==> config.mk <==
export PLATFORM = asap7
export DESIGN_NAME = uart_txfifo
export DESIGN_NICKNAME = d
export VERILOG_FILES = /design/src/rtl/uart_txfifo_pkg.sv /design/src/rtl/uart_txfifo_sync_fifo.sv /design/src/rtl/uart_txfifo.sv
export SDC_FILE = /design/constraint.sdc
export NUM_CORES = 1
export LEC_CHECK = 0
export BUFFER_PORTS_ARGS = -buffer_cell BUFx3_ASAP7_75t_R
export CORE_MARGIN = 3
export CORE_UTILIZATION = 53
export CORNER = BC
export DETAILED_ROUTE_END_ITERATION = 16
export GPL_TIMING_DRIVEN = 0
export PLACE_DENSITY = 0.72
export SLEW_MARGIN = 40
export SYNTH_ARGS = -nofsm -noshare
export SYNTH_HDL_FRONTEND = slang
export SYNTH_HIERARCHICAL = 1
export SYNTH_MINIMUM_KEEP_SIZE = 0
export SYNTH_SLANG_ARGS = --single-unit
==> constraint.sdc <==
# times in ps, capacitances in fF
create_clock -name clk -period 376 [get_ports clk]
set_clock_uncertainty 10 [all_clocks]
set_input_delay 94 -clock clk [delete_from_list [all_inputs] [get_ports clk]]
set_output_delay 94 -clock clk [all_outputs]
set_load 5 [all_outputs]
==> src/rtl/uart_txfifo_pkg.sv <==
// Shared definitions for the uart transmit buffer: register map, status bits, drain states.
// Latency: n/a (package only).
// Backpressure: n/a (package only).
package uart_txfifo_pkg;

  // Register addresses, shared by the CPU window and the uart register port
  localparam logic [1:0] REG_DATA   = 2'd0;
  localparam logic [1:0] REG_STATUS = 2'd1;
  localparam logic [1:0] REG_LEVEL  = 2'd2;

  // Bit positions inside a status byte
  localparam int STAT_BUSY = 0;
  localparam int STAT_FULL = 1;
  localparam int STAT_OVF  = 2;

  // Drain sequencer states
  typedef enum logic [1:0] {
    ST_IDLE  = 2'd0,
    ST_POLL  = 2'd1,
    ST_WAIT  = 2'd2,
    ST_WRITE = 2'd3
  } drain_state_e;

  // Pack the CPU-visible status flags into one byte
  function automatic logic [7:0] status_byte(input logic ovf, input logic full, input logic busy);
    logic [7:0] s;
    s            = 8'h00;
    s[STAT_BUSY] = busy;
    s[STAT_FULL] = full;
    s[STAT_OVF]  = ovf;
    return s;
  endfunction

endpackage

==> src/rtl/uart_txfifo_sync_fifo.sv <==
// Generic single-clock FIFO with a combinational head output and an occupancy count.
// Latency: a push is visible at dout/count on the cycle after the push edge.
// Backpressure: push while full is dropped (even with a pop that cycle); pop while empty is ignored.
module sync_fifo
  import uart_txfifo_pkg::*;
#(
  parameter int WIDTH = 8,
  parameter int DEPTH = 16
) (
  input  logic                     clk,
  input  logic                     rstn,
  input  logic                     push,
  input  logic                     pop,
  input  logic [WIDTH-1:0]         din,
  output logic [WIDTH-1:0]         dout,
  output logic                     full,
  output logic                     empty,
  output logic [$clog2(DEPTH):0]   count
);

  localparam int AW = $clog2(DEPTH);
  localparam logic [AW:0] FULL_CNT = (AW+1)'(DEPTH);

  logic [WIDTH-1:0] mem [DEPTH];
  logic [AW-1:0]    wr_ptr;
  logic [AW-1:0]    rd_ptr;
  logic             do_push;
  logic             do_pop;

  // Fullness is judged on the pre-edge count, so a simultaneous pop never rescues a push
  assign full    = (count == FULL_CNT);
  assign empty   = (count == '0);
  assign do_push = push & ~full;
  assign do_pop  = pop & ~empty;
  assign dout    = mem[rd_ptr];

  // Storage array; contents need no reset because count gates visibility
  always_ff @(posedge clk) begin
    if (do_push) begin
      mem[wr_ptr] <= din;
    end
  end

  // Pointers wrap naturally at DEPTH; count tracks occupancy
  always_ff @(posedge clk) begin
    if (!rstn) begin
      wr_ptr <= '0;
      rd_ptr <= '0;
      count  <= '0;
    end else begin
      if (do_push) begin
        wr_ptr <= wr_ptr + 1'b1;
      end
      if (do_pop) begin
        rd_ptr <= rd_ptr + 1'b1;
      end
      if (do_push && !do_pop) begin
        count <= count + 1'b1;
      end else if (!do_push && do_pop) begin
        count <= count - 1'b1;
      end
    end
  end

endmodule

==> src/rtl/uart_txfifo.sv <==
// CPU-facing transmit buffer that drains bytes into the uart after polling its busy bit.
// Latency: CPU reads answer one cycle after rd_en; an idle path delivers a pushed byte to the uart 3 cycles after the push edge.
// Backpressure: CPU is never stalled; pushes into a full buffer are dropped and flagged in a sticky ovf bit.
module uart_txfifo
  import uart_txfifo_pkg::*;
#(
  parameter int DEPTH   = 16,
  parameter int TIMEOUT = 4
) (
  input  logic       clk,
  input  logic       rstn,
  input  logic [1:0] addr,
  input  logic       rd_en,
  output logic [7:0] rd_data,
  output logic       rd_valid,
  input  logic       wr_en,
  input  logic [7:0] wr_data,
  output logic [1:0] u_addr,
  output logic       u_rd_en,
  input  logic [7:0] u_rd_data,
  input  logic       u_rd_valid,
  output logic       u_wr_en,
  output logic [7:0] u_wr_data
);

  localparam int CW = $clog2(DEPTH) + 1;
  localparam int TW = (TIMEOUT > 1) ? $clog2(TIMEOUT) : 1;
  localparam logic [TW-1:0] TMO_LAST = TW'(TIMEOUT - 1);

  drain_state_e  state;
  logic [TW-1:0] timer;
  logic          ovf;
  logic          push;
  logic          pop;
  logic          busy;
  logic          uart_busy;
  logic          unused_status;
  logic [7:0]    fifo_dout;
  logic          fifo_full;
  logic          fifo_empty;
  logic [CW-1:0] fifo_count;
  logic [7:0]    level8;

  assign push          = wr_en && (addr == REG_DATA);
  assign uart_busy     = u_rd_data[STAT_BUSY];
  // Only the busy flag of the uart status matters to the drain sequencer
  assign unused_status = ^u_rd_data[7:1];
  // The pop coincides with the hand-off edge so the byte leaves as u_wr_en rises
  assign pop           = (state == ST_WAIT) && u_rd_valid && !uart_busy;
  assign busy          = !fifo_empty || (state != ST_IDLE);
  // A full 256-entry buffer reads back as 0 because only 8 bits are visible
  assign level8        = 8'(fifo_count);

  sync_fifo #(
    .WIDTH (8),
    .DEPTH (DEPTH)
  ) u_fifo (
    .clk   (clk),
    .rstn  (rstn),
    .push  (push),
    .pop   (pop),
    .din   (wr_data),
    .dout  (fifo_dout),
    .full  (fifo_full),
    .empty (fifo_empty),
    .count (fifo_count)
  );

  // CPU register window: one-cycle read response and the sticky overflow flag
  always_ff @(posedge clk) begin
    if (!rstn) begin
      rd_data  <= 8'h00;
      rd_valid <= 1'b0;
      ovf      <= 1'b0;
    end else begin
      rd_valid <= rd_en;
      rd_data  <= 8'h00;
      if (rd_en) begin
        case (addr)
          REG_STATUS: rd_data <= status_byte(ovf, fifo_full, busy);
          REG_LEVEL:  rd_data <= level8;
          default:    rd_data <= 8'h00;
        endcase
      end
      // A new overflow wins over a same-cycle clearing read so it is never lost
      if (push && fifo_full) begin
        ovf <= 1'b1;
      end else if (rd_en && (addr == REG_STATUS)) begin
        ovf <= 1'b0;
      end
    end
  end

  // Drain sequencer: poll uart status, retry on busy or timeout, then hand over the head byte
  always_ff @(posedge clk) begin
    if (!rstn) begin
      state     <= ST_IDLE;
      timer     <= '0;
      u_rd_en   <= 1'b0;
      u_wr_en   <= 1'b0;
      u_addr    <= REG_DATA;
      u_wr_data <= 8'h00;
    end else begin
      u_rd_en <= 1'b0;
      u_wr_en <= 1'b0;
      u_addr  <= REG_DATA;
      case (state)
        ST_IDLE: begin
          if (!fifo_empty) begin
            state   <= ST_POLL;
            u_rd_en <= 1'b1;
            u_addr  <= REG_STATUS;
          end
        end
        ST_POLL: begin
          state <= ST_WAIT;
          timer <= '0;
        end
        ST_WAIT: begin
          if (u_rd_valid) begin
            if (uart_busy) begin
              state   <= ST_POLL;
              u_rd_en <= 1'b1;
              u_addr  <= REG_STATUS;
            end else begin
              state     <= ST_WRITE;
              u_wr_en   <= 1'b1;
              u_addr    <= REG_DATA;
              u_wr_data <= fifo_dout;
            end
          end else if (timer == TMO_LAST) begin
            state   <= ST_POLL;
            u_rd_en <= 1'b1;
            u_addr  <= REG_STATUS;
          end else begin
            timer <= timer + 1'b1;
          end
        end
        ST_WRITE: begin
          state <= ST_IDLE;
        end
        default: begin
          state <= ST_IDLE;
        end
      endcase
    end
  end

endmodule
## Word-level counts from Yosys, hierarchy flattened

Memories as Yosys holds them, arrays and structs flattened. A register that Yosys moved wholly into a read port is not among the register bits.
Index checks and enable logic that the tools add are counted.
Widths: inputs -> output; s select.

| word-level totals | value |
|---|---|
| bits in writable memories | 128 |
| memories kept | 1 |
| register bits | 31 |

Memories:

| memory | depth | width | read ports | clocked after memory_dff | wr ports | line | text |
|---|---|---|---|---|---|---|---|
| u_fifo.mem | 16 | 8 | 1 | 1 | 1 | uart_txfifo_sync_fifo.sv:24 | `logic [WIDTH-1:0] mem [DEPTH];` |

| cells by class | value |
|---|---|
| bitwise operators | 5 |
| equality and inequality tests | 11 |
| add/sub/neg operators | 5 |
| muxes and demuxes | 26 |
| reduce and logical (&&, ||, !) cells | 25 |

Operators by type and width:

| kind | number |
|---|---|
| $mux 2 | 7 |
| $mux 1 | 12 |
| $mux 5 | 2 |
| $pmux 5 s2 | 1 |
| $reduce_and 3->1 | 3 |
| $add 4x1->4 const B | 2 |
| $eq 2x2->1 const B | 4 |
| $pmux 2 s2 | 2 |
| $pmux 2 s4 | 1 |
| $reduce_bool 2->1 | 4 |
| $logic_and 1x1->1 | 7 |
| $ne 2x2->1 const B | 3 |
| $add 5x1->5 const B | 1 |
| $eq 5x5->1 const B | 1 |
| $logic_not 1->1 | 5 |
| $logic_not 5->1 | 1 |
| $sub 5x1->5 const B | 1 |
| $eq 2x1->1 const B | 2 |
| $logic_not 2->1 | 2 |
| $reduce_and 2->1 | 2 |
| $ne 3x2->1 const B | 1 |
| $not 1->1 | 3 |
| $add 2x1->2 const B | 1 |
| $and 1x1->1 | 2 |
| 2 further kinds | 2 |

## Logic depth before layout (Yosys ltp)

Gate-level depths: netlist (run 1).

| depth | value |
|---|---|
| word-level depth | 7 |
| gate-level depth with buffers | 12 |
| gate-level depth less buffers | 10 |

## Hierarchy

Netlist (run 1), hierarchy kept.

Modules (own cells, without submodules):

| module | area an instance (µm²) | times used | cells an instance |
|---|---|---|---|
| sync_fifo | 99.596 | 1 | 792 |
| uart_txfifo | 14.201 | 1 | 112 |

## Worst setup path before layout (run 1)

No wires, ideal clock.

| timing | value |
|---|---|
| path type | input -> register |
| from | input port u_rd_data[0] |
| to | register u_fifo.count[3] |
| data arrival time | 293.9 ps |
| cell stages on the path | 12 |
| path slack | 56.6 ps |
| buffers on the path | 2 |
| library setup time | 15.4 ps |
| data required time | 350.6 ps |
| cells stage by stage | BUFx6f > INVx2 > AND4x1 > BUFx6f > INVx1 > OAI21x1 > NOR2x1 > MAJx2 > FAx1 > AOI21x1 > OR3x1 > AOI21x1 |

| between the ends | value |
|---|---|
| word-level cells in the longest chain between the ends | 6 |
| elaborated cells between the ends (all ways) | 8 |

RTL lines:

| what | line | text |
|---|---|---|
| start: declaration | uart_txfifo.sv:20 | `input logic [7:0] u_rd_data,` |
| $logic_not 1->1 (*) | uart_txfifo.sv:49 | `assign pop = (state == ST_WAIT) && u_rd_valid && !uart_busy;` |
| $logic_and 1x1->1 (*) | uart_txfifo.sv:49 |  |
| named net pop | uart_txfifo.sv:34 | `logic pop;` |
| $and 1x1->1 (*) | uart_txfifo_sync_fifo.sv:34 | `assign do_pop = pop & ~empty;` |
| $logic_not 1->1 | uart_txfifo_sync_fifo.sv:57 | `if (do_push && !do_pop) begin` |
| $logic_and 1x1->1 | uart_txfifo_sync_fifo.sv:57 |  |
| $mux 5 / $reduce_bool 2->1 (equally long branches) | - |  |
| end signal: assignment | uart_txfifo_sync_fifo.sv:58 | `count <= count + 1'b1;` |
| end signal: assignment | uart_txfifo_sync_fifo.sv:60 | `count <= count - 1'b1;` |
| end: declaration | uart_txfifo_sync_fifo.sv:18 | `output logic [$clog2(DEPTH):0] count` |

Mark *: on every way through the listed nets, which the timed path passes. The rest lies on a longest branch.
A chain may end at the register's enable or synchronous reset.

## Final worst setup path (run 1)

| timing | value |
|---|---|
| from | input port addr[0] |
| to | memory u_fifo.mem[1][5] |

| between the ends | value |
|---|---|
| word-level cells in the longest chain between the ends | 5 |

RTL lines:

| what | line | text |
|---|---|---|
| start: declaration | uart_txfifo.sv:12 | `input logic [1:0] addr,` |
| $logic_not 2->1 | uart_txfifo.sv:44 | `assign push = wr_en && (addr == REG_DATA);` |
| $logic_and 1x1->1 | uart_txfifo.sv:44 |  |
| named net push | uart_txfifo.sv:33 | `logic push;` |
| $and 1x1->1 | uart_txfifo_sync_fifo.sv:33 | `assign do_push = push & ~full;` |
| $mux 1 | uart_txfifo_sync_fifo.sv:39 | `if (do_push) begin` |
| $mux 1 (implied by the code) | uart_txfifo_sync_fifo.sv:40 | `mem[wr_ptr] <= din;` |
| end: declaration | uart_txfifo_sync_fifo.sv:24 |  |

The timed path passes the listed nets, and every way through them passes these cells.

==> key figures, run 1 <==
Global routing
  – Routing usage on M4: 1.567%
  – M3 Usage GRT: roughly an eighth
  – Pin count of the biggest net entering global routing: 17
  – First-pass GRT wire length: around 3600 microns
  – Remaining global-route overflow: 0
  – GRT Overall Usage: about 6.5%
  – Vias in the first global route: 6758
  – Layer with the highest usage: M2
  – Grt M2 use: around 16%

Min path
  – Hold Path End: rd_data[3]
  – HP Start: addr[1]
  – Hold Path Stages: 2
  – HP Class: primary input to flip-flop

Power
  – Worst vdd ir: between 4 and 5 mV
  – P per Cell Area: approximately 13000 nW/um^2
  – Pleak: 86.87 nW

Logic synthesis
  – Synth async-reset ratio: 0%
  – Yosys warnings: 33
  – Register bit total from synthesis: between 150 and 200
  – Synth Cell Area: 113.8 sq um
  – Mean Syn Cell Area: 0.1259 sq um
  – Register area share after synthesis: 42.54%
  – Synth cell types: 32
  – Mapped Cells: about 900
  – Ys flop type: DFFHQNx1

STA
  – RSZ-0062 raised after global routing: no
  – Final period util: 76.16%
  – Pins Over Slew Limit: 0
  – Setup violators final: 0
  – TNS Setup: 0 ps
  – Slew margin rel.: between 80 and 90%
  – Fmax: between 3000 and 4000 MHz
  – Actual slew at the worst max-slew pin: 54.07 ps
  – Final Critical Period: between 200 and 300 ps
  – Final Hold Vio Count: 0

Worst setup path
  – R2R cell count: 9
  – WP data arrival: roughly 330 ps
  – Setup crit start kind: primary input
  – Setup slack, reg-to-reg: 100 ps
  – Kind of critical path: primary input to flip-flop
  – CP required: 422 ps
  – Crit end category: flip-flop
  – FF-to-FF End: u_wr_data[1]
  – CP Max Fanout: 10

CTS
  – TritonCTS Buffers: 17
  – H-tree Lvls: 4
  – CTS tree: done
  – Clock Latency Late Sink: 64 ps
  – Root Driver: BUFx4
  – CTS sink cnt: 166
  – Hold-fix buffers, CTS: 0
  – Post-CTS Setup Repair Bufs: 0
  – Number of gates resized after CTS: 0
  – Worst-case clock buffer depth: 2
  – Clock Pin Slew Worst Setup and Hold Paths: approximately 15 ps

Placed design
  – Post-DP Area: approximately 120 sq um
  – IO Port Bufs: 31
  – Global placer's final weighted congestion: 0.5760
  – Post-DP HPWL: 1708 microns

Floorplan
  – Core area: approximately 210 sq um
  – Starting Density: between 50% and 60%
  – Die H: between 20 and 25 microns
  – Die X: 20.65 microns
  – Site row count: 53
  – Die ar.: about 430 sq um
  – I/O pins: 44

Outcome
  – Status: finished clean

Drt
  – Drt initial violations: about 230
  – Via count: 7751
  – DRC errors left: 0
  – Number of detailed-routing iterations run before antenna repair: 4
  – Antenna-violating nets left: 0
  – Post-DR wirelength/cell: around 2.2 microns
  – Via density: around 7
  – Detailed-route wire length: between 2000 and 2500 microns

Cells and area
  – Share of layout cells above drive strength 1: roughly 28%
  – Design area: 126.8 sq um
  – Nets: ~1000
  – Syn-to-layout area delta: 11.47%
  – Diodes inserted: 0

Job
  – Max-Cap Viols: 0
-- report_power, final --
part           internal [mW]  switching [mW]  leakage, nW
clock                  0.471           0.279         6.42
combinational         0.0935          0.0771         57.5
sequential             0.713          0.0242         22.9
total                   1.28           0.381         86.9
-- kinds of logic (layout without fill, tap and decap cells) --
family	count (synthesis)	after routing	share of synthesized area, %
and+or+nand+nor	295	295	23.68
other	1	4	0.03844
AOI/OAI and AO/OA	252	252	22.38
DFF	166	166	42.54
adders and majority gates	2	2	0.2947
xor gates and xnor gates	4	4	0.5637
buffers and inverters	184	247	10.51
-- registers in the layout, summed over array words and instances, names as in the netlist, 2 cells and up, named ones only --
name	flops
timer	2
u_fifo/wr_ptr	4
u_fifo/count	5
u_wr_data	8
rd_data	5
u_fifo/rd_ptr	4
state	2
u_fifo/mem	128
-- worst max-delay path, cell delays in order --
cell and delay (ps):
BUFx3 12, INVx1 19, AND3x1 35, INVx1 20
AOI21x1 30, BUFx6f 23, AND5x2 41, BUFx6f 22
NOR2x1 8, AO21x2 19
-- cell usage after synthesis, types with 12 or more instances --
| cell | n | area, sq um |
|---|---|---|
| AND3x1 | 27 | 2.362 |
| NAND2x1 | 65 | 5.686 |
| INVx1 | 99 | 4.330 |
| OR4x1 | 12 | 1.225 |
| AND4x1 | 18 | 1.837 |
| AO21x1 | 145 | 12.68 |
| BUFx2 | 51 | 3.718 |
| AND2x2 | 13 | 1.137 |
| DFFHQNx1 | 166 | 48.41 |
| NOR2x1 | 135 | 11.81 |
| OA211x2 | 76 | 8.865 |
| BUFx6f | 17 | 2.479 |
-- metal layers --
| layer | wire length (microns) | share of wire, % |
|---|---|---|
| M7 | 0 | 0 |
| M6 | 0 | 0 |
| M5 | 40 | 1.7 |
| M4 | 168 | 7.1 |
| M3 | 1111 | 47 |
| M2 | 1037 | 44 |
-- per-stage QoR --
stage	utilization, %	instances	hold slack, ps	worst slack (ps)	power [mW]
floorplan	-	907	33.80	56.63	0.8982
finish	60.80	1076	33.16	89.63	1.659
CTS	60.80	1076	32.34	94.98	1.662
global route	60.80	1076	31.28	85.96	1.689
detailed placement	57.39	1044	35.07	29.99	0.9293
global placement	57.39	1044	34.74	31.03	0.9286
-- cells in the final DEF (no fill, tap or decap), types with 2 or more instances in the layout --
| master | count |
|---|---|
| AO21x1 | 145 |
| NAND2x1 | 65 |
| BUFx2 | 53 |
| TIELOx1 | 4 |
| AND3x1 | 27 |
| OA21x2 | 6 |
| AND4x1 | 18 |
| BUFx24 | 5 |
| BUFx4f | 3 |
| AO21x2 | 4 |
| OR2x2 | 4 |
| OR3x1 | 9 |
| OA211x2 | 76 |
| DFFHQNx1 | 166 |
| INVx2 | 4 |
| AOI21x1 | 5 |
| BUFx3 | 42 |
| OAI21x1 | 6 |
| CKINVDCx5p33 | 2 |
| AND2x2 | 13 |
| BUFx10 | 16 |
| OR5x1 | 9 |
| OA33x2 | 8 |
| XNOR2x2 | 3 |
| BUFx6f | 17 |
| NOR2x1 | 135 |
| INVx5 | 2 |
| INVx1 | 99 |
| OR4x1 | 12 |
| AND5x2 | 2 |
-- final cells by class --
cell class | instances | area, sq um
Sequential cell | 166 | 48.41
Fill cell | 1110 | 81.79
Multi-Input combinational cell | 553 | 53.39
Inverter | 103 | 4.564
Tie cell | 4 | 0.1750
Timing Repair Buffer | 31 | 2.712
Clock inverter | 6 | 1.064
Tap cell | 106 | 3.091
Buffer | 81 | 7.392
Clock buffer | 26 | 6.051
-- how the worst max path moves through the flow --
stage / from / to / cells past startpoint
after CTS: addr[0] / u_fifo/mem[1][5] / 10
after floorplan: u_rd_data[0] / u_fifo/count[3] / 12
final: addr[0] / u_fifo/mem[1][5] / 10
after global placement: addr[0] / u_fifo/mem[1][5] / 10
after global routing: addr[0] / u_fifo/mem[0][5] / 10
after detailed placement: addr[0] / u_fifo/mem[1][5] / 10
(Power assumes the default switching activity.)
==> run 2, diff against run 1 <==
--- a/config.mk
+++ b/config.mk
@@ -5,6 +5,7 @@
 export SDC_FILE = /design/constraint.sdc
 export NUM_CORES = 1
 export LEC_CHECK = 0
+export ABC_AREA = 1
 export BUFFER_PORTS_ARGS = -buffer_cell BUFx3_ASAP7_75t_R
 export CORE_MARGIN = 3
 export CORE_UTILIZATION = 53
==> constraint.sdc (replaced) <==
# times in ps, capacitances in fF
create_clock -name clk -period 270 [get_ports clk]
set_clock_uncertainty 10 [all_clocks]
set_input_delay 67.5 -clock clk [delete_from_list [all_inputs] [get_ports clk]]
set_output_delay 67.5 -clock clk [all_outputs]
set_load 5 [all_outputs]
==> run 2 against run 1 <==
Net effect:
- count of clock-buffer cells in the layout grew 2
- sequential share of layout area grew 0.078 points
- combinational power grew 51%
- clock power grew 27%
- total power grew 34%
- global-route usage grew 0.38 points
- cell area shrank 0.17%
- worst hold slack lost 23 ps
- critical path type is now flip-flop to flip-flop
- critical endpoint is now u_fifo/mem[1][6]
- highest routed layer unchanged
==> key figures, run 2 <==
Global routing
  – Vias in the first global route: 6833 (+1.1%)
  – Pin count of the biggest net entering global routing: 17 (unchanged)
  – GRT Overall Usage: 6.922% (+0.38 points)
  – First-pass GRT wire length: 3732 microns (+3.6%)
  – Remaining global-route overflow: 0 (unchanged)

Placed design
  – Post-DP Area: 119.8 sq um (about the same)
  – IO Port Bufs: 32 (+3.2%)
  – Post-DP HPWL: 1744 microns (+2.1%)
  – Global placer's final weighted congestion: 0.5975 (+3.7%)
  – Setup Slack @ Placement: -36.20 ps (-66.19 ps)

Power
  – Sequential power share: 45.5% (+1.1 points)
  – Total power: 2.223 mW (+34%)
  – Worst vdd ir: 5.590 mV (+35%)
  – Sw frac: 23.29% (+0.35 points)
  – Int Pwr: 1.705 mW (+33%)
  – Clock power share: 42.9% (-2.4 points)
  – Comb pwr share: 11.6% (+1.3 points)
  – P per Cell Area: 17560 nW/um^2 (+34%)
  – Pleak: 91.71 nW (+5.6%)
  – Switching pwr: 0.5178 mW (+36%)

Drt
  – Antenna-violating nets left: 0 (unchanged)
  – Via density: 7.048 (-2.2%)
  – DRT M2 WL: 981 microns (-5.4%)
  – Post-DR wirelength/cell: 2.340 microns (+6.8%)
  – Number of detailed-routing iterations run before antenna repair: 4 (unchanged)
  – Via count: 7464 (-3.7%)
  – Drt initial violations: 194 (-17%)
  – WL M3: 1226 microns (+10%)
  – DRC errors left: 0 (unchanged)
  – M4 Wirelength: 229 microns (+36%)
  – Detailed-route wire length: 2478 microns (+5.1%)
  – Top sig layer: M5

Worst setup path
  – CP dominant cell by count: NAND2x2
  – Crit end category: flip-flop
  – Setup crit start kind: flip-flop
  – CP max stage delay: 53 ps (+12 ps)
  – CP required: 316 ps (-106 ps)
  – Worst-path cell chain: NAND2x2, INVx4, NAND2x2, OAI21x1, OR2x6, NOR2x2, NAND2x2, BUFx6f, NAND2x1, OA21x2
  – CP Max Fanout: 10 (unchanged)
  – Slowest stage cell, crit path: DFFHQNx1
  – Kind of critical path: flip-flop to flip-flop
  – WP data arrival: 307 ps (-25 ps)
  – Worst Path Buf+Inv: 2 (-3)
  – Delay-heaviest family, CP: simple AND/OR/NAND/NOR gates

Floorplan
  – Die X: 20.65 microns (about the same)
  – I/O pins: 44 (unchanged)
  – Die ar.: 426.3 sq um (about the same)
  – Site row count: 53 (unchanged)
  – Core area: 208.6 sq um (unchanged)
  – Die H: 20.65 microns (about the same)
  – Starting Density: 54.50% (about the same)

STA
  – Pins Over Slew Limit: 0 (unchanged)
  – PnR worst setup slack: 9.164 ps (-80.46 ps)
  – Slew margin rel.: 78.71% (-4.4 points)
  – TNS Setup: 0 ps (unchanged)
  – Actual slew at the worst max-slew pin: 68.13 ps (+14.06 ps)
  – Setup violators final: 0 (unchanged)
  – Final period util: 96.61%
  – RSZ-0062 raised after global routing: no
  – Final Critical Period: about 260 ps
  – Fmax: 3834 MHz
  – Final Hold Vio Count: 0 (unchanged)

CTS
  – TritonCTS Buffers: 17 (unchanged)
  – CTS sink cnt: 166 (unchanged)
  – Clock Pin Slew Worst Setup and Hold Paths: 14 ps (about the same)
  – Clock Latency Late Sink: 66 ps (+2 ps)
  – Worst-case clock buffer depth: 2 (unchanged)
  – Root Driver: BUFx4
  – H-tree Lvls: 4 (unchanged)
  – CTS tree: done

Cells and area
  – Nets: 965 (-1.6%)
  – Share of layout cells above drive strength 1: 32.95% (+5.3 points)
  – Commonest non-fill, non-tap cell in the layout: DFFHQNx1
  – Syn-to-layout area delta: 11.36% (about the same)
  – Diodes inserted: 0 (unchanged)
  – Design area: 126.6 sq um (-0.17%)
  – Max FFs per register: 128 (unchanged)
  – Biggest regs: u_fifo/mem x128, u_wr_data x8
  – Top reg by flops: u_fifo/mem
  – Commonest non-fill, non-tap cells in the layout: 165 x DFFHQNx1, 155 x AO21x1, 154 x NAND2x1, 135 x OA21x2, 63 x INVx1

Logic synthesis
  – Yosys warnings: 33 (unchanged)
  – Ys flop type: DFFHQNx1
  – Mapped Cells: 878 (-2.9%)
  – Post-synth top area cell: DFFHQNx1
  – Synth cell types: 34 (+6.3%)
  – Synth async-reset ratio: 0% (unchanged)
  – Top cells by area in the synthesized netlist: DFFHQNx1 43%, OA21x2 12%, AO21x1 12%, NAND2x1 12%, NOR2x1 2.6%
  – Register bit total from synthesis: 166 (unchanged)
  – Synth Cell Area: 113.7 sq um (about the same)
  – Post-synth top area share: 42.57% (about the same)
  – Register area share after synthesis: 42.57% (about the same)
  – Mean Syn Cell Area: 0.1295 sq um (+2.9%)
  – Synth cell count leaders: 166 x DFFHQNx1, 155 x AO21x1, 154 x NAND2x1
  – Top-count cell post-synth: DFFHQNx1

Job
  – Max-Cap Viols: 0 (unchanged)

Outcome
  – Status: finished clean

Min path
  – HP Class: primary input to flip-flop
[run 2: repair_timing]
| action | 4_1_cts | 5_1_grt |
|---|---|---|
| setup buffers | 1 | 8 |
| pin swaps | 0 | 2 |
| resized for setup | 0 | 1 |
| hold buffers | 0 | 0 |
| setup endpoints to repair | 1 | 2 |
| gates cloned | 0 | 0 |
[run 2: through the flow]
stage               util, %  hold WS, ps  instances
finish                60.69        10.09       1059
CTS                   60.35        9.174       1051
global placement      57.44        34.13       1019
floorplan                 -        33.19        881
global route          60.69        7.313       1059
detailed placement    57.44        34.11       1019
[run 2: layout make-up]
class	instances	area (sq um)
Clock buffer	28	5.759
Tie cell	4	0.1750
Tap cell	106	3.091
Buffer	55	4.811
Timing Repair Buffer	41	3.587
Inverter	69	3.251
Fill cell	1146	82.01
Sequential cell	166	48.42
Clock inverter	3	0.2187
Multi-Input combinational cell	587	57.31
[run 2: layer usage]
metal | vias to the layer above | track usage [%]
M7 | - | 0
M6 | 0 | 0
M5 | 0 | 1.447
M4 | 36 | 2.063
M3 | 365 | 14.10
M2 | 4050 | 15.77
M1 | 3013 | -
[run 2: kinds of logic after synthesis]
kind of cell | count (synthesis) | synth area share, %
AO/OA/AOI/OAI | 328 | 28.30
XOR/XNOR | 2 | 0.2821
adder cells (fa/ha/maj) | 1 | 0.1795
buffers and inverters | 124 | 6.988
flip-flops | 166 | 42.57
other | 1 | 0.03847
AND/OR/NAND/NOR | 256 | 21.64
[run 2: final timing paths]
path                                        from                to  slack [ps]  cells past startpoint
worst max-delay path             u_fifo/count[0]  u_fifo/mem[1][6]           9                     10
worst min-delay path                  wr_data[0]  u_fifo/mem[4][0]          10                      2
worst max register to register   u_fifo/count[0]  u_fifo/mem[1][6]           9                     10
worst min register to register  u_fifo/mem[3][3]  u_fifo/mem[3][3]          35                      2
[run 2: power groups by stage]
stage | registers (mW) | clock network, mW | logic, mW
global route | 1.01 | 0.985 | 0.269
floorplan | 1.04 | 0 | 0.209
detailed placement | 1.04 | 0 | 0.253
finish | 1.01 | 0.954 | 0.258
CTS | 1.01 | 0.957 | 0.254
global placement | 1.04 | 0 | 0.252
==> run 3, diff against run 2 <==
==> constraint.sdc (replaced) <==
# times in ps, capacitances in fF
create_clock -name clk -period 300 [get_ports clk]
set_clock_uncertainty 10 [all_clocks]
set_input_delay 75 -clock clk [delete_from_list [all_inputs] [get_ports clk]]
set_output_delay 75 -clock clk [all_outputs]
set_load 5 [all_outputs]
==> run 3 against run 2 <==
Net effect:
- fmax decreased by 3.7%
- routed wire length decreased by 3.7%
- via count increased by 0.98%
- non-clock buffer count decreased by 9
- total power decreased by 7.5%
- final cell count decreased by 0.76%
- cell area decreased by 0.26%
- flip-flop and latch count unchanged
- core utilization decreased by 0.16 points
- register-to-register slack improved by 20 ps
- highest routed layer unchanged
==> key figures, run 3 (same netlist as run 2, synthesis figures left out) <==
Outcome
  – Status: finished clean

Cells and area
  – Finished Layout Cells: 1051 (-0.76%)
  – Commonest non-fill, non-tap cells in the layout: 166 x DFFHQNx1, 155 x AO21x1, 154 x NAND2x1, 135 x OA21x2, 65 x INVx1
  – Commonest non-fill, non-tap cell in the layout: DFFHQNx1
  – Nets: 956 (-0.93%)
  – Biggest regs: u_fifo/mem x128, u_wr_data x8
  – Max FFs per register: 128 (unchanged)
  – Multi-input gate area: 57.31 sq um (unchanged)
  – Fillers: 1113 (-2.9%)
  – Diodes inserted: 0 (unchanged)
  – Syn-to-layout area delta: 11.07%
  – Utilization after layout: 60.53% (-0.16 points)
  – FF/Latch Area: 48.41 sq um (about the same)
  – Share of layout cells above drive strength 1: 32.06% (-0.89 points)
  – Top reg by flops: u_fifo/mem

Worst setup path
  – Crit end category: flip-flop
  – Slowest stage cell, crit path: DFFHQNx1
  – CP required: 342 ps (+26 ps)
  – CP max stage delay: 40 ps (-13 ps)
  – Setup crit start kind: flip-flop
  – CP Max Fanout: 10 (unchanged)
  – Worst-path cell chain: INVx2, NAND2x2, NOR2x2, INVx1, AOI21x1, NOR3x1, OAI21x1, INVx1, FAx1, XOR2x2, AO21x1, AOI221x1
  – Kind of critical path: flip-flop to flip-flop
  – WP data arrival: 313 ps (+6 ps)
  – CP dominant cell by count: INVx1

STA
  – Slew margin rel.: 78.13% (-0.58 points)
  – Final period util: 90.24% (-6.4 points)
  – Hold WS: 16.61 ps (+6.521 ps)
  – Setup violators final: 0 (unchanged)
  – RSZ-0062 raised after global routing: no
  – Final Hold Vio Count: 0 (unchanged)
  – Actual slew at the worst max-slew pin: 69.97 ps (+1.842 ps)
  – Final Critical Period: 270.7 ps (+9.886 ps)
  – Pins Over Slew Limit: 0 (unchanged)
  – Fmax: 3694 MHz (-3.7%)

Power
  – P per Cell Area: 16280 nW/um^2 (-7.3%)
  – Worst vdd ir: 5.774 mV (+3.3%)
  – Pleak: 91.24 nW (-0.52%)
  – Total power: 2.056 mW (-7.5%)

Floorplan
  – I/O pins: 44 (unchanged)
  – Starting Density: 54.50% (unchanged)
  – Core area: 208.6 sq um (unchanged)
  – Die H: 20.65 microns (unchanged)
  – Site row count: 53 (unchanged)
  – Die X: 20.65 microns (unchanged)
  – Die ar.: 426.3 sq um (unchanged)

Placed design
  – Placed cells: 1019 (unchanged)
  – Post-DP HPWL: 1714 microns (-1.7%)
  – Global placer's final weighted congestion: 0.5942 (-0.55%)
  – IO Port Bufs: 32 (unchanged)

Drt
  – DRT M2 WL: 994 microns (+1.3%)
  – Antenna-violating nets left: 0 (unchanged)
  – Top sig layer: M5
  – Drt initial violations: 175 (-9.8%)
  – WL M3: 1147 microns (-6.4%)
  – DRC errors left: 0 (unchanged)
  – Via density: 7.171 (+1.7%)
  – Number of detailed-routing iterations run before antenna repair: 3 (-1)
  – Detailed-route wire length: 2386 microns (-3.7%)
  – Post-DR wirelength/cell: 2.270 microns (-3.0%)
  – Via count: 7537 (+0.98%)
  – M4 Wirelength: 215 microns (-6.1%)

CTS
  – Worst-case clock buffer depth: 2 (unchanged)
  – H-tree Lvls: 4 (unchanged)
  – Hold-fix buffers, CTS: 0 (unchanged)
  – Number of gates resized after CTS: 0 (unchanged)
  – TritonCTS Buffers: 17 (unchanged)
  – Clock Pin Slew Worst Setup and Hold Paths: 15 ps (about the same)
  – Post-CTS Setup Repair Bufs: 0 (-1)
  – CTS sink cnt: 166 (unchanged)
  – Root Driver: BUFx4
  – Clock Latency Late Sink: 64 ps (-2 ps)
  – CTS tree: done

Global routing
  – First-pass GRT wire length: 3626 microns (-2.8%)
  – Vias in the first global route: 6720 (-1.7%)
  – GRT Overall Usage: 6.683% (-0.24 points)
  – Pin count of the biggest net entering global routing: 17 (unchanged)
  – Remaining global-route overflow: 0 (unchanged)

Job
  – Max-Cap Viols: 0 (unchanged)

Min path
  – HP Class: primary input to flip-flop
-- run 3: worst max-delay path: cells and delay by family, from the launching register on --
family / cells / cell delay [ps]
fa+ha+maj: 1 / 19
flops: 1 / 40
compound gates: 4 / 70
simple gates: 3 / 60
xor+xnor: 1 / 25
buf+inv: 3 / 35
-- run 3: final cells by class --
type / instances / area share, %
multi-input combinational: 587 / 45.38
sequential: 166 / 38.33
clock buffer: 25 / 4.606
buffer: 55 / 3.810
inverter: 69 / 2.482
tap: 106 / 2.447
timing repair buffer: 32 / 2.217
clock inverter: 7 / 0.5888
tie: 4 / 0.1385
-- run 3: final timing paths --
check,startpoint,slack [ps],cells after the start,end
max,state[1],29,12,u_fifo/count[3]
min,rd_en,17,3,rd_valid
max reg2reg,state[1],29,12,u_fifo/count[3]
min reg2reg,u_fifo/mem[7][1],35,2,u_fifo/mem[7][1]
-- run 3: where the power goes --
group          total, mW  switching [mW]  internal [mW]
sequential         0.910          0.0249          0.885
clock              0.922           0.351          0.571
combinational      0.225           0.117          0.108
-- run 3: through the flow --
stage          worst slack [ps]  setup TNS, ps  instance area [sq um]
2_1_floorplan             5.767              0                  113.8
3_3_place_gp             -21.05         -32.47                  119.7
4_1_cts                   25.59              0                  126.3
6_report                  29.28              0                  126.3
3_5_place_dp             -22.38         -36.17                  119.7
5_1_grt                   11.35              0                  126.3
-- run 3: layer usage --
metal	global-route usage, %	vias to the layer above
M1	-	2996
M2	15.81	4164
M3	13.27	356
M4	1.937	21
M5	1.253	0
M6	0	0
M7	0	-
